$ cat config.mk
export PLATFORM = asap7
export DESIGN_NAME = config_stream_loader_flat
export DESIGN_NICKNAME = d
export VERILOG_FILES = /design/src/rtl/config_stream_loader_if.sv /design/src/rtl/config_stream_loader.sv /design/src/flat_wrapper.sv
export SDC_FILE = /design/constraint.sdc
export NUM_CORES = 1
export LEC_CHECK = 0
export BUFFER_PORTS_ARGS = -buffer_cell BUFx4_ASAP7_75t_R
export CORE_MARGIN = 3
export CORE_UTILIZATION = 55
export CORNER = BC
export DETAILED_ROUTE_END_ITERATION = 10
export GPL_TIMING_DRIVEN = 0
export PLACE_DENSITY = 0.77
export SLEW_MARGIN = 10
export SYNTH_ARGS = -nofsm -noshare
export SYNTH_HDL_FRONTEND = slang
export SYNTH_SLANG_ARGS = --single-unit
$ cat constraint.sdc
# times in ps, capacitances in fF
create_clock -name config_clock -period 290 [get_ports config_clock]
set_clock_uncertainty 5 [all_clocks]
set_input_delay 43.5 -clock config_clock [delete_from_list [all_inputs] [get_ports config_clock]]
set_output_delay 43.5 -clock config_clock [all_outputs]
set_load 5 [all_outputs]
$ cat src/rtl/config_stream_loader_if.sv
// rtl/config_stream_loader_if.sv - word handshake bundle for config_stream_loader
// Carries the bitstream input words and the readback output words.
//   word_in_valid/ready/data   : bitstream words, master -> loader
//   word_out_valid/ready/data  : readback words, loader -> master
// The loader connects through the slave modport; the word source/sink uses master.
interface config_stream_loader_if #(
  parameter int WORD_WIDTH = 32
);
  logic                  word_in_valid;
  logic                  word_in_ready;
  logic [WORD_WIDTH-1:0] word_in_data;
  logic                  word_out_valid;
  logic                  word_out_ready;
  logic [WORD_WIDTH-1:0] word_out_data;

  modport master (
    output word_in_valid, word_in_data, word_out_ready,
    input  word_in_ready, word_out_valid, word_out_data
  );

  modport slave (
    input  word_in_valid, word_in_data, word_out_ready,
    output word_in_ready, word_out_valid, word_out_data
  );
endinterface

$ cat src/rtl/config_stream_loader.sv
// rtl/config_stream_loader.sv - serialises bitstream words into a configuration chain with optional readback
// Ports:
//   config_clock, config_nreset : clock, asynchronous active-low reset
//   start, readback_en          : begin a load (IDLE only), return old chain contents
//   bus (slave)                 : word_in / word_out handshakes
//   chain_out, chain_enable     : serial data and shift strobe into the chain head
//   chain_in                    : serial data from the chain tail
//   busy, done                  : not idle, one-cycle completion pulse
module config_stream_loader #(
  parameter int CHAIN_LENGTH = 4096,
  parameter int WORD_WIDTH   = 32
) (
  input  logic                         config_clock,
  input  logic                         config_nreset,
  input  logic                         start,
  input  logic                         readback_en,
  config_stream_loader_if.slave        bus,
  output logic                         chain_out,
  input  logic                         chain_in,
  output logic                         chain_enable,
  output logic                         busy,
  output logic                         done
);
  localparam int NUM_WORDS = (CHAIN_LENGTH + WORD_WIDTH - 1) / WORD_WIDTH;
  localparam int BIT_CNT_W = $clog2(CHAIN_LENGTH + 1);
  localparam int WRD_CNT_W = $clog2(NUM_WORDS + 1);
  localparam int POS_W     = $clog2(WORD_WIDTH);
  // Unused high bit positions of the final word; its readback is right-aligned by this much.
  localparam int PAD_BITS  = NUM_WORDS * WORD_WIDTH - CHAIN_LENGTH;

  localparam logic [BIT_CNT_W-1:0] LAST_BIT  = BIT_CNT_W'(CHAIN_LENGTH - 1);
  localparam logic [WRD_CNT_W-1:0] LAST_WORD = WRD_CNT_W'(NUM_WORDS - 1);
  localparam logic [POS_W-1:0]     WORD_TOP  = POS_W'(WORD_WIDTH - 1);

  typedef enum logic [2:0] {
    ST_IDLE,
    ST_LOAD,
    ST_SHIFT,
    ST_DRAIN,
    ST_DONE
  } state_t;

  state_t                state_q, state_d;
  logic                  rb_q, rb_d;
  logic [WORD_WIDTH-1:0] shift_q, shift_d;
  logic [WORD_WIDTH-1:0] rdbk_q, rdbk_d;
  logic [WORD_WIDTH-1:0] out_data_q, out_data_d;
  logic                  out_valid_q, out_valid_d;
  logic [BIT_CNT_W-1:0]  bit_cnt_q, bit_cnt_d;
  logic [WRD_CNT_W-1:0]  word_cnt_q, word_cnt_d;
  logic [POS_W-1:0]      pos_q, pos_d;

  logic                  last_bit;
  logic                  final_word;
  logic                  shift_en;
  logic [WORD_WIDTH-1:0] rdbk_next;

  assign bus.word_out_valid = out_valid_q;
  assign bus.word_out_data  = out_data_q;

  always_comb begin
    state_d           = state_q;
    rb_d              = rb_q;
    shift_d           = shift_q;
    rdbk_d            = rdbk_q;
    out_data_d        = out_data_q;
    out_valid_d       = out_valid_q;
    bit_cnt_d         = bit_cnt_q;
    word_cnt_d        = word_cnt_q;
    pos_d             = pos_q;
    chain_enable      = 1'b0;
    chain_out         = 1'b0;
    bus.word_in_ready = 1'b0;
    done              = 1'b0;
    busy              = (state_q != ST_IDLE);
    shift_en          = 1'b0;
    final_word        = (word_cnt_q == LAST_WORD);
    // A word ends on a full word or when the chain is full (short final word).
    last_bit          = (pos_q == WORD_TOP) || (bit_cnt_q == LAST_BIT);
    rdbk_next         = {chain_in, rdbk_q[WORD_WIDTH-1:1]};

    if (out_valid_q && bus.word_out_ready) begin
      out_valid_d = 1'b0;
    end

    case (state_q)
      ST_IDLE: begin
        if (start) begin
          state_d    = ST_LOAD;
          rb_d       = readback_en;
          bit_cnt_d  = '0;
          word_cnt_d = '0;
        end
      end
      ST_LOAD: begin
        bus.word_in_ready = 1'b1;
        if (bus.word_in_valid) begin
          shift_d = bus.word_in_data;
          pos_d   = '0;
          state_d = ST_SHIFT;
        end
      end
      ST_SHIFT: begin
        // Only the word-completing shift needs room in the readback output register.
        shift_en = !(rb_q && last_bit && out_valid_q && !bus.word_out_ready);
        if (shift_en) begin
          chain_enable = 1'b1;
          chain_out    = shift_q[0];
          shift_d      = shift_q >> 1;
          rdbk_d       = rdbk_next;
          bit_cnt_d    = bit_cnt_q + BIT_CNT_W'(1);
          pos_d        = pos_q + POS_W'(1);
          if (last_bit) begin
            word_cnt_d = word_cnt_q + WRD_CNT_W'(1);
            if (rb_q) begin
              out_valid_d = 1'b1;
              out_data_d  = final_word ? (rdbk_next >> PAD_BITS) : rdbk_next;
            end
            state_d = final_word ? ST_DRAIN : ST_LOAD;
          end
        end
      end
      ST_DRAIN: begin
        if (!rb_q || !out_valid_q) begin
          state_d = ST_DONE;
        end
      end
      ST_DONE: begin
        done    = 1'b1;
        state_d = ST_IDLE;
      end
      default: state_d = ST_IDLE;
    endcase
  end

  always_ff @(posedge config_clock or negedge config_nreset) begin
    if (!config_nreset) begin
      state_q     <= ST_IDLE;
      rb_q        <= 1'b0;
      shift_q     <= '0;
      rdbk_q      <= '0;
      out_data_q  <= '0;
      out_valid_q <= 1'b0;
      bit_cnt_q   <= '0;
      word_cnt_q  <= '0;
      pos_q       <= '0;
    end else begin
      state_q     <= state_d;
      rb_q        <= rb_d;
      shift_q     <= shift_d;
      rdbk_q      <= rdbk_d;
      out_data_q  <= out_data_d;
      out_valid_q <= out_valid_d;
      bit_cnt_q   <= bit_cnt_d;
      word_cnt_q  <= word_cnt_d;
      pos_q       <= pos_d;
    end
  end
endmodule

$ cat src/flat_wrapper.sv
// flat-port wrapper written by rule: the top's interface ports become plain ports
module config_stream_loader_flat 
#(
  parameter int CHAIN_LENGTH = 4096,
  parameter int WORD_WIDTH   = 32
)
  (config_clock, config_nreset, start, readback_en, chain_out, chain_in, chain_enable, busy, done, bus_word_in_valid, bus_word_in_data, bus_word_out_ready, bus_word_in_ready, bus_word_out_valid, bus_word_out_data);
  config_stream_loader_if #(.WORD_WIDTH(WORD_WIDTH)) bus_i ();
  input  logic config_clock;
  input  logic config_nreset;
  input  logic start;
  input  logic readback_en;
  output logic chain_out;
  input  logic chain_in;
  output logic chain_enable;
  output logic busy;
  output logic done;
  input wire logic [$bits(bus_i.word_in_valid)-1:0] bus_word_in_valid;
  input wire logic [$bits(bus_i.word_in_data)-1:0] bus_word_in_data;
  input wire logic [$bits(bus_i.word_out_ready)-1:0] bus_word_out_ready;
  output wire logic [$bits(bus_i.word_in_ready)-1:0] bus_word_in_ready;
  output wire logic [$bits(bus_i.word_out_valid)-1:0] bus_word_out_valid;
  output wire logic [$bits(bus_i.word_out_data)-1:0] bus_word_out_data;
  assign bus_i.word_in_valid = bus_word_in_valid;
  assign bus_i.word_in_data = bus_word_in_data;
  assign bus_i.word_out_ready = bus_word_out_ready;
  assign bus_word_in_ready = bus_i.word_in_ready;
  assign bus_word_out_valid = bus_i.word_out_valid;
  assign bus_word_out_data = bus_i.word_out_data;
  config_stream_loader #(.CHAIN_LENGTH(CHAIN_LENGTH), .WORD_WIDTH(WORD_WIDTH)) u_core (.config_clock(config_clock), .config_nreset(config_nreset), .start(start), .readback_en(readback_en), .bus(bus_i), .chain_out(chain_out), .chain_in(chain_in), .chain_enable(chain_enable), .busy(busy), .done(done));
endmodule
==> results of run 1 <==
cell usage in the layout (no fill, tap or decap), types with 6 or more instances in the layout:
cell type / count
AO21x1: 25
OA21x2: 74
BUFx3: 17
OR3x1: 17
NAND2x1: 71
OA211x2: 41
AND2x2: 11
AND3x1: 44
NOR2x1: 15
BUFx10: 16
TIEHIx1: 126
BUFx6f: 6
DFFASRHQNx1: 126
AND4x1: 9
INVx1: 69
BUFx4: 75
AOI21x1: 62
BUFx2: 46
synth_stat cells (2+ instances only):
cell type | instances | share of area, %
AND4x1 | 9 | 0.96
OA21x2 | 74 | 7.9
OAI21x1 | 5 | 0.61
BUFx2 | 43 | 3.3
OA22x2 | 2 | 0.30
INVx1 | 69 | 3.2
AND2x2 | 11 | 1.0
OR4x1 | 3 | 0.32
NOR2x1 | 15 | 1.4
OA211x2 | 41 | 5.0
OAI22x1 | 3 | 0.46
OR2x2 | 5 | 0.46
AOI21x1 | 62 | 7.6
NAND2x1 | 71 | 6.5
AO221x1 | 4 | 0.61
AND3x1 | 44 | 4.0
AO32x1 | 3 | 0.37
DFFASRHQNx1 | 126 | 50
AO21x2 | 2 | 0.21
OR5x1 | 3 | 0.37
BUFx6f | 5 | 0.76
AO21x1 | 26 | 2.4
OR3x1 | 17 | 1.6
power by group through the flow:
stage	Sequential [µW]	Clock (µW)	Combinational (µW)
detailed placement	964	0	1290
floorplan	943	0	1110
global route	951	797	1410
global placement	960	0	1270
finish	942	770	1350
CTS	941	776	1340
sequential cells by signal, indices dropped and copies added (netlist names):
signal                     count
u_core.bit_cnt_q              13
u_core.word_cnt_q              8
u_core.state_q                 3
u_core.shift_q                32
u_core.bus.word_out_data      32
u_core.rb_q                    1
u_core.pos_q                   5
u_core.rdbk_q                 31
u_core.bus.word_out_valid      1
per-layer routing:
metal / global-route usage [%] / up-vias / part of all wire, %
M1: - / 2574 / -
M4: 2.540 / 62 / 12
M6: 0 / 0 / 0
M7: 0 / - / 0
M3: 12.97 / 483 / 49
M2: 14.32 / 3755 / 36
M5: 2.037 / 0 / 3.5
logic make-up (layout without fill, tap and decap cells):
family                 count (synthesis)  in the layout  synth area share (%)
and+or+nand+nor                      180            180                 16.83
AOI/OAI and AO/OA                    224            224                 25.82
other                                  1            126               0.04572
buffers and inverters                119            245                 7.377
DFF                                  126            126                 49.93
repair_timing:
action                                  4_1_cts  5_1_grt
hold buffers                                  4        0
pin swaps                                     3        7
endpoints found under the hold margin         4        0
gates resized for setup                       4        1
setup buffers                                14        3
endpoints found under the setup margin        2        2
layout make-up:
class | count | area, µm²
Tap cell | 94 | 2.741
Timing Repair Buffer | 97 | 9.623
Clock inverter | 8 | 0.7582
Inverter | 70 | 3.106
Sequential cell | 126 | 47.76
Fill cell | 871 | 47.73
Buffer | 46 | 3.645
Clock buffer | 24 | 4.826
Tie cell | 126 | 5.511
Multi-Input combinational cell | 404 | 40.81
critical path: cells and delay by family (launching register included):
family | cells | cell delay [ps]
AO/OA/AOI/OAI | 1 | 25
buffers and inverters | 1 | 16
flip-flops | 1 | 44
AND/OR/NAND/NOR | 4 | 106
metrics by stage:
stage / setup TNS [ps] / utilization [%] / std cells / power [µW]
3_5_place_dp: -26.63 / 67.03 / 945 / 2252
5_1_grt: -34.07 / 71.33 / 995 / 3156
6_report: -20.37 / 71.33 / 995 / 3058
3_3_place_gp: -26.63 / 67.03 / 945 / 2228
4_1_cts: -44.73 / 71.35 / 995 / 3062
2_1_floorplan: 0 / - / 775 / 2049
worst paths after layout:
| path | to | slack (ps) | depth (start not counted) |
|---|---|---|---|
| setup reg to reg | u_core.shift_q[31]$_DFFE_PN0P_ | 29 | 8 |
| setup / recovery | chain_out | -14 | 6 |
| max in group asynchronous | u_core.pos_q[4]$_DFFE_PN0P_ | 199 | 1 |
| hold reg to reg | u_core.bus.word_out_data[31]$_DFFE_PN0P_ | 34 | 1 |
| min in group asynchronous | u_core.bus.word_out_data[14]$_DFFE_PN0P_ | 12 | 1 |
| hold / removal | u_core.state_q[0]$_DFFE_PN0P_ | 2 | 3 |
==> results.yml, run 1 <==
run_status:
  outcome: "finished, violations left"
  failed_checks: "negative setup slack"
global_route:
  grt.total_usage_pct: 6.527
  overflow: 0
  grt_pass1_wl_mm: 3.141
  grt_start_max_net_pins: 127
  grt_pass1_vias: 6371
floorplan:
  die_area_um2: 368.2
  start_util_pct: 57.45
  die_w_um: 19.19
  ios: 77
  coreArea_um2: 166.5
  fp.dieH_um: 19.19
  core.rowCount: 47
worst_setup_path:
  crit_path_frequent_cell: "OR5x1"
  max_stage_delay_ps: 44
  critPathKind: "register to primary output"
  path_max_fanout: 4
  critPathLaunchType: "register"
  startpoint: "u_core.bit_cnt_q[4]$_DFFE_PN0P_"
  end_kind: "primary output"
  cpMaxStageDelayCell: "DFFASRHQNx1"
  crit_arrival_ps: 255
  path_cells: "OR5x1 -> OR5x1 -> AO21x2 -> NAND2x2 -> NOR2x1 -> BUFx6f"
  r2r-start: "u_core.bit_cnt_q[4]$_DFFE_PN0P_"
  required_ps: 242
place:
  place_ws_ps: -16.35
  dp.final_hpwl_mm: 1.426
  postPlaceCellArea_um2: 111.6
  place_congestion: 0.5702
  port_buffers: 76
clock_network:
  cts_tree: "done"
  cts_root_buf: "BUFx4"
  cts_buffers: 17
  cts-htree-levels: 4
  cts.clk_slew.worst_paths_ps: 11
  clock_latency_ps: 62
  cts_num_sinks: 126
  cts.path.max_buffers: 2
logic_synthesis:
  netlist_area_um2: 95.66
  avgSynthCellArea_um2: 0.1472
  ys.flop_type: "DFFASRHQNx1"
  ys_types: 30
  seq_area_frac_synth_pct: 49.93
  syn_inst: 650
  ys_ff_latch: 126
  yosysWarnings: 1
  async_flop_share_pct: 100.0
pwr:
  p_comb_share_pct: 44.0
  p_leak_uw: 0.06297
  swShare_pct: 37.28
  p_switching_uw: 1140
  pwr-share-clk_pct: 25.2
  peakVddDrop_mv: 8.931
  powerDensity_nw_per_um2: 25740
  internal_power_uw: 1918
  seqPwrFrac_pct: 30.8
finish:
  stdcell_area_um2: 118.8
  synthToLayoutAreaGrowth_pct: 24.17
  antenna_cells: 0
  fin_nets: 927
  drive_above_1_share_pct: 34.85
min_path:
  hp-class: "input pin to register"
  hp-start: "bus_word_in_valid"
sta:
  fin_ws_ps: -13.99
  finalCritPeriodShare_pct: 104.8
  fmax_mhz: 3290
  finalHoldViolCount: 0
  timing.hold.ws_ps: 2.229
  maxSlewViolCount: 0
  worst_slew_pin_slew_ps: 255.1
  rsz0062_at_grt: "true"
  relSlewSlack_pct: 20.28
  setup_viol: 2
  fin_crit_ps: 304.0
route:
  routed-wl-m4_um: 229
  detail_route.wl_per_cell_um: 1.977
  drc: 0
  dr.pass1.iters: 4
  drtIter0Drc: 204
  dr_wl_m3_um: 969
  vias_per_cell: 6.909
  wl_m2_um: 699
  ant_nets: 0
  wl_mm: 1.967
  vias: 6874
flow_run:
  drv_cap: 0
Note: power is estimated with default switching activity, not from simulation.
==> inputs of run 2 (changes only) <==
--- a/config.mk
+++ b/config.mk
@@ -6,9 +6,11 @@
 export NUM_CORES = 1
 export LEC_CHECK = 0
 export BUFFER_PORTS_ARGS = -buffer_cell BUFx4_ASAP7_75t_R
+export CORE_ASPECT_RATIO = 0.8
 export CORE_MARGIN = 3
 export CORE_UTILIZATION = 55
 export CORNER = BC
+export CTS_CLUSTER_SIZE = 28
 export DETAILED_ROUTE_END_ITERATION = 10
 export GPL_TIMING_DRIVEN = 0
 export PLACE_DENSITY = 0.77
==> run 2 against run 1 <==
Combinational power about the same. The run ends with negative hold slack, max-slew violations, negative setup slack unresolved. Worst setup slack worse by 14 ps. Sequential power up 0.7%. Maximum frequency down 4.4%. Wire length up 1.6%. Die area up 0.26%. Non-clock buffer count unchanged. Largest cell class unchanged. Utilization down 0.18 points. Via count up 1.0%.
==> results.yml, run 2 (synthesis gave the netlist of run 1 again) <==
pwr:
  swShare_pct: 38.52
  p_leak_uw: 0.06244
  pwr-share-clk_pct: 24.2
  internal_power_uw: 1861
  seqPwrFrac_pct: 31.3
  peakVddDrop_mv: 9.211
  p_switching_uw: 1166
  p_comb_share_pct: 44.5
  powerDensity_nw_per_um2: 25540
finish:
  layout_common_cells: "DFFASRHQNx1, TIEHIx1, BUFx4, OA21x2, NAND2x1"
  fin_nets: 927
  fillers: 845
  synthToLayoutAreaGrowth_pct: 23.90
  drive_above_1_share_pct: 34.85
  stdcell_area_um2: 118.5
  layout.cells.non_filler: 985
  antenna_cells: 0
clock_network:
  cts-htree-levels: 4
  cts.clk_slew.worst_paths_ps: 13
  cts_root_buf: "BUFx4"
  cts_tree: "done"
  cts_buffers: 17
  clock_latency_ps: 64
  cts.path.max_buffers: 2
  cts_num_sinks: 126
floorplan:
  ios: 77
  die_area_um2: 369.1
  fp.dieH_um: 17.80
  coreArea_um2: 166.6
  die_w_um: 20.74
  start_util_pct: 57.43
  core.rowCount: 42
sta:
  maxSlewViolCount: 82
  relSlewSlack_pct: -25.01
  setup_viol: 2
  finalCritPeriodShare_pct: 109.6
  fmax_mhz: 3146
  rsz0062_at_grt: "true"
  fin_crit_ps: 317.9
  timing.hold.ws_ps: -8.596
  worst_slew_pin_slew_ps: 400.0
  fin_ws_ps: -27.86
  finalHoldViolCount: 4
worst_setup_path:
  critPathKind: "register to primary output"
  end_kind: "primary output"
  r2r-end: "u_core.shift_q[31]$_DFFE_PN0P_"
  crit_arrival_ps: 269
  worst-r2r-cell-count: 9
  required_ps: 242
  critPathLaunchType: "register"
  r2r-start: "u_core.bit_cnt_q[1]$_DFFE_PN0P_"
  reg2reg_slack_ps: 5
  path_max_fanout: 5
global_route:
  grt_pass1_wl_mm: 3.198
  overflow: 0
  grt.total_usage_pct: 6.541
  grt_pass1_vias: 6390
  grt_start_max_net_pins: 127
run_status:
  failed_checks: "negative hold slack, max-slew violations, negative setup slack"
  outcome: "finished, violations left"
place:
  postPlaceCellArea_um2: 111.3
  dp.final_hpwl_mm: 1.444
  place_inst: 935
  place_congestion: 0.5514
  port_buffers: 76
route:
  vias_per_cell: 7.051
  drc: 0
  ant_nets: 0
  dr.pass1.iters: 4
  wl_mm: 1.999
  vias: 6945
  detail_route.wl_per_cell_um: 2.029
  drtIter0Drc: 320
flow_run:
  drv_cap: 0
min_path:
  hp-class: "input pin to asynchronous set/reset pin"
## run 2: stage by stage
stage / total power, µW / setup TNS (ps) / utilization (%) / worst slack (ps)
after floorplan: 2049 / 0 / - / 14.56
after global placement: 2232 / -26.39 / 66.84 / -15.51
after detailed placement: 2254 / -28.70 / 66.84 / -17.10
after CTS: 3017 / -73.27 / 70.98 / -40.96
after global routing: 3123 / -56.75 / 71.16 / -33.13
final: 3027 / -47.36 / 71.16 / -27.86
## run 2: layout make-up
| class | count | area [µm²] | share of cell area [%] |
|---|---|---|---|
| Clock inverter | 12 | 1.575 | 1.329 |
| Buffer | 47 | 3.718 | 3.137 |
| Inverter | 70 | 3.106 | 2.620 |
| Tie cell | 126 | 5.511 | 4.650 |
| Sequential cell | 126 | 47.76 | 40.30 |
| Timing Repair Buffer | 96 | 9.521 | 8.033 |
| Clock buffer | 20 | 4.068 | 3.432 |
| Tap cell | 84 | 2.449 | 2.067 |
| Multi-Input combinational cell | 404 | 40.81 | 34.43 |
## run 2: power by group through the flow
stage / Sequential, µW / Combinational [µW] / Clock [µW]
5_1_grt: 958 / 1400 / 762
4_1_cts: 947 / 1330 / 736
3_3_place_gp: 962 / 1270 / 0
6_report: 949 / 1350 / 732
2_1_floorplan: 943 / 1110 / 0
3_5_place_dp: 966 / 1290 / 0
## run 2: worst max-delay path by stage
stage                               startpoint         to  slack [ps]  depth (start not counted)
6_report       u_core.bit_cnt_q[1]$_DFFE_PN0P_  chain_out         -28                          6
2_1_floorplan  u_core.bit_cnt_q[0]$_DFFE_PN0P_  chain_out          15                          7
3_3_place_gp   u_core.bit_cnt_q[0]$_DFFE_PN0P_  chain_out         -16                          8
4_1_cts        u_core.bit_cnt_q[3]$_DFFE_PN0P_  chain_out         -41                          8
3_5_place_dp   u_core.bit_cnt_q[0]$_DFFE_PN0P_  chain_out         -17                          8
5_1_grt        u_core.bit_cnt_q[1]$_DFFE_PN0P_  chain_out         -33                          6
## run 2: worst max-delay path: stages (launching register included)
cell and delay (ps):
DFFASRHQNx1 44, OR5x1 46, OR5x1 41, AO21x2 25, NAND2x2 16, NOR2x1 14, BUFx6f 16
## run 2: layer usage
metal | track usage (%) | vias to the layer above | wire length (µm)
M7 | 0 | - | 0
M6 | 0 | 0 | 0
M5 | 1.791 | 0 | 70
M4 | 2.847 | 62 | 234
M3 | 12.40 | 414 | 947
M2 | 14.98 | 3895 | 746
M1 | - | 2574 | -
## run 2: repair_timing
item / 4_1_cts / 5_1_grt
pin swaps: 3 / 5
hold endpoints to repair: 4 / 1
gates resized for setup: 4 / 1
setup buffers: 10 / 5
hold buffers: 4 / 1
setup endpoints to repair: 2 / 2
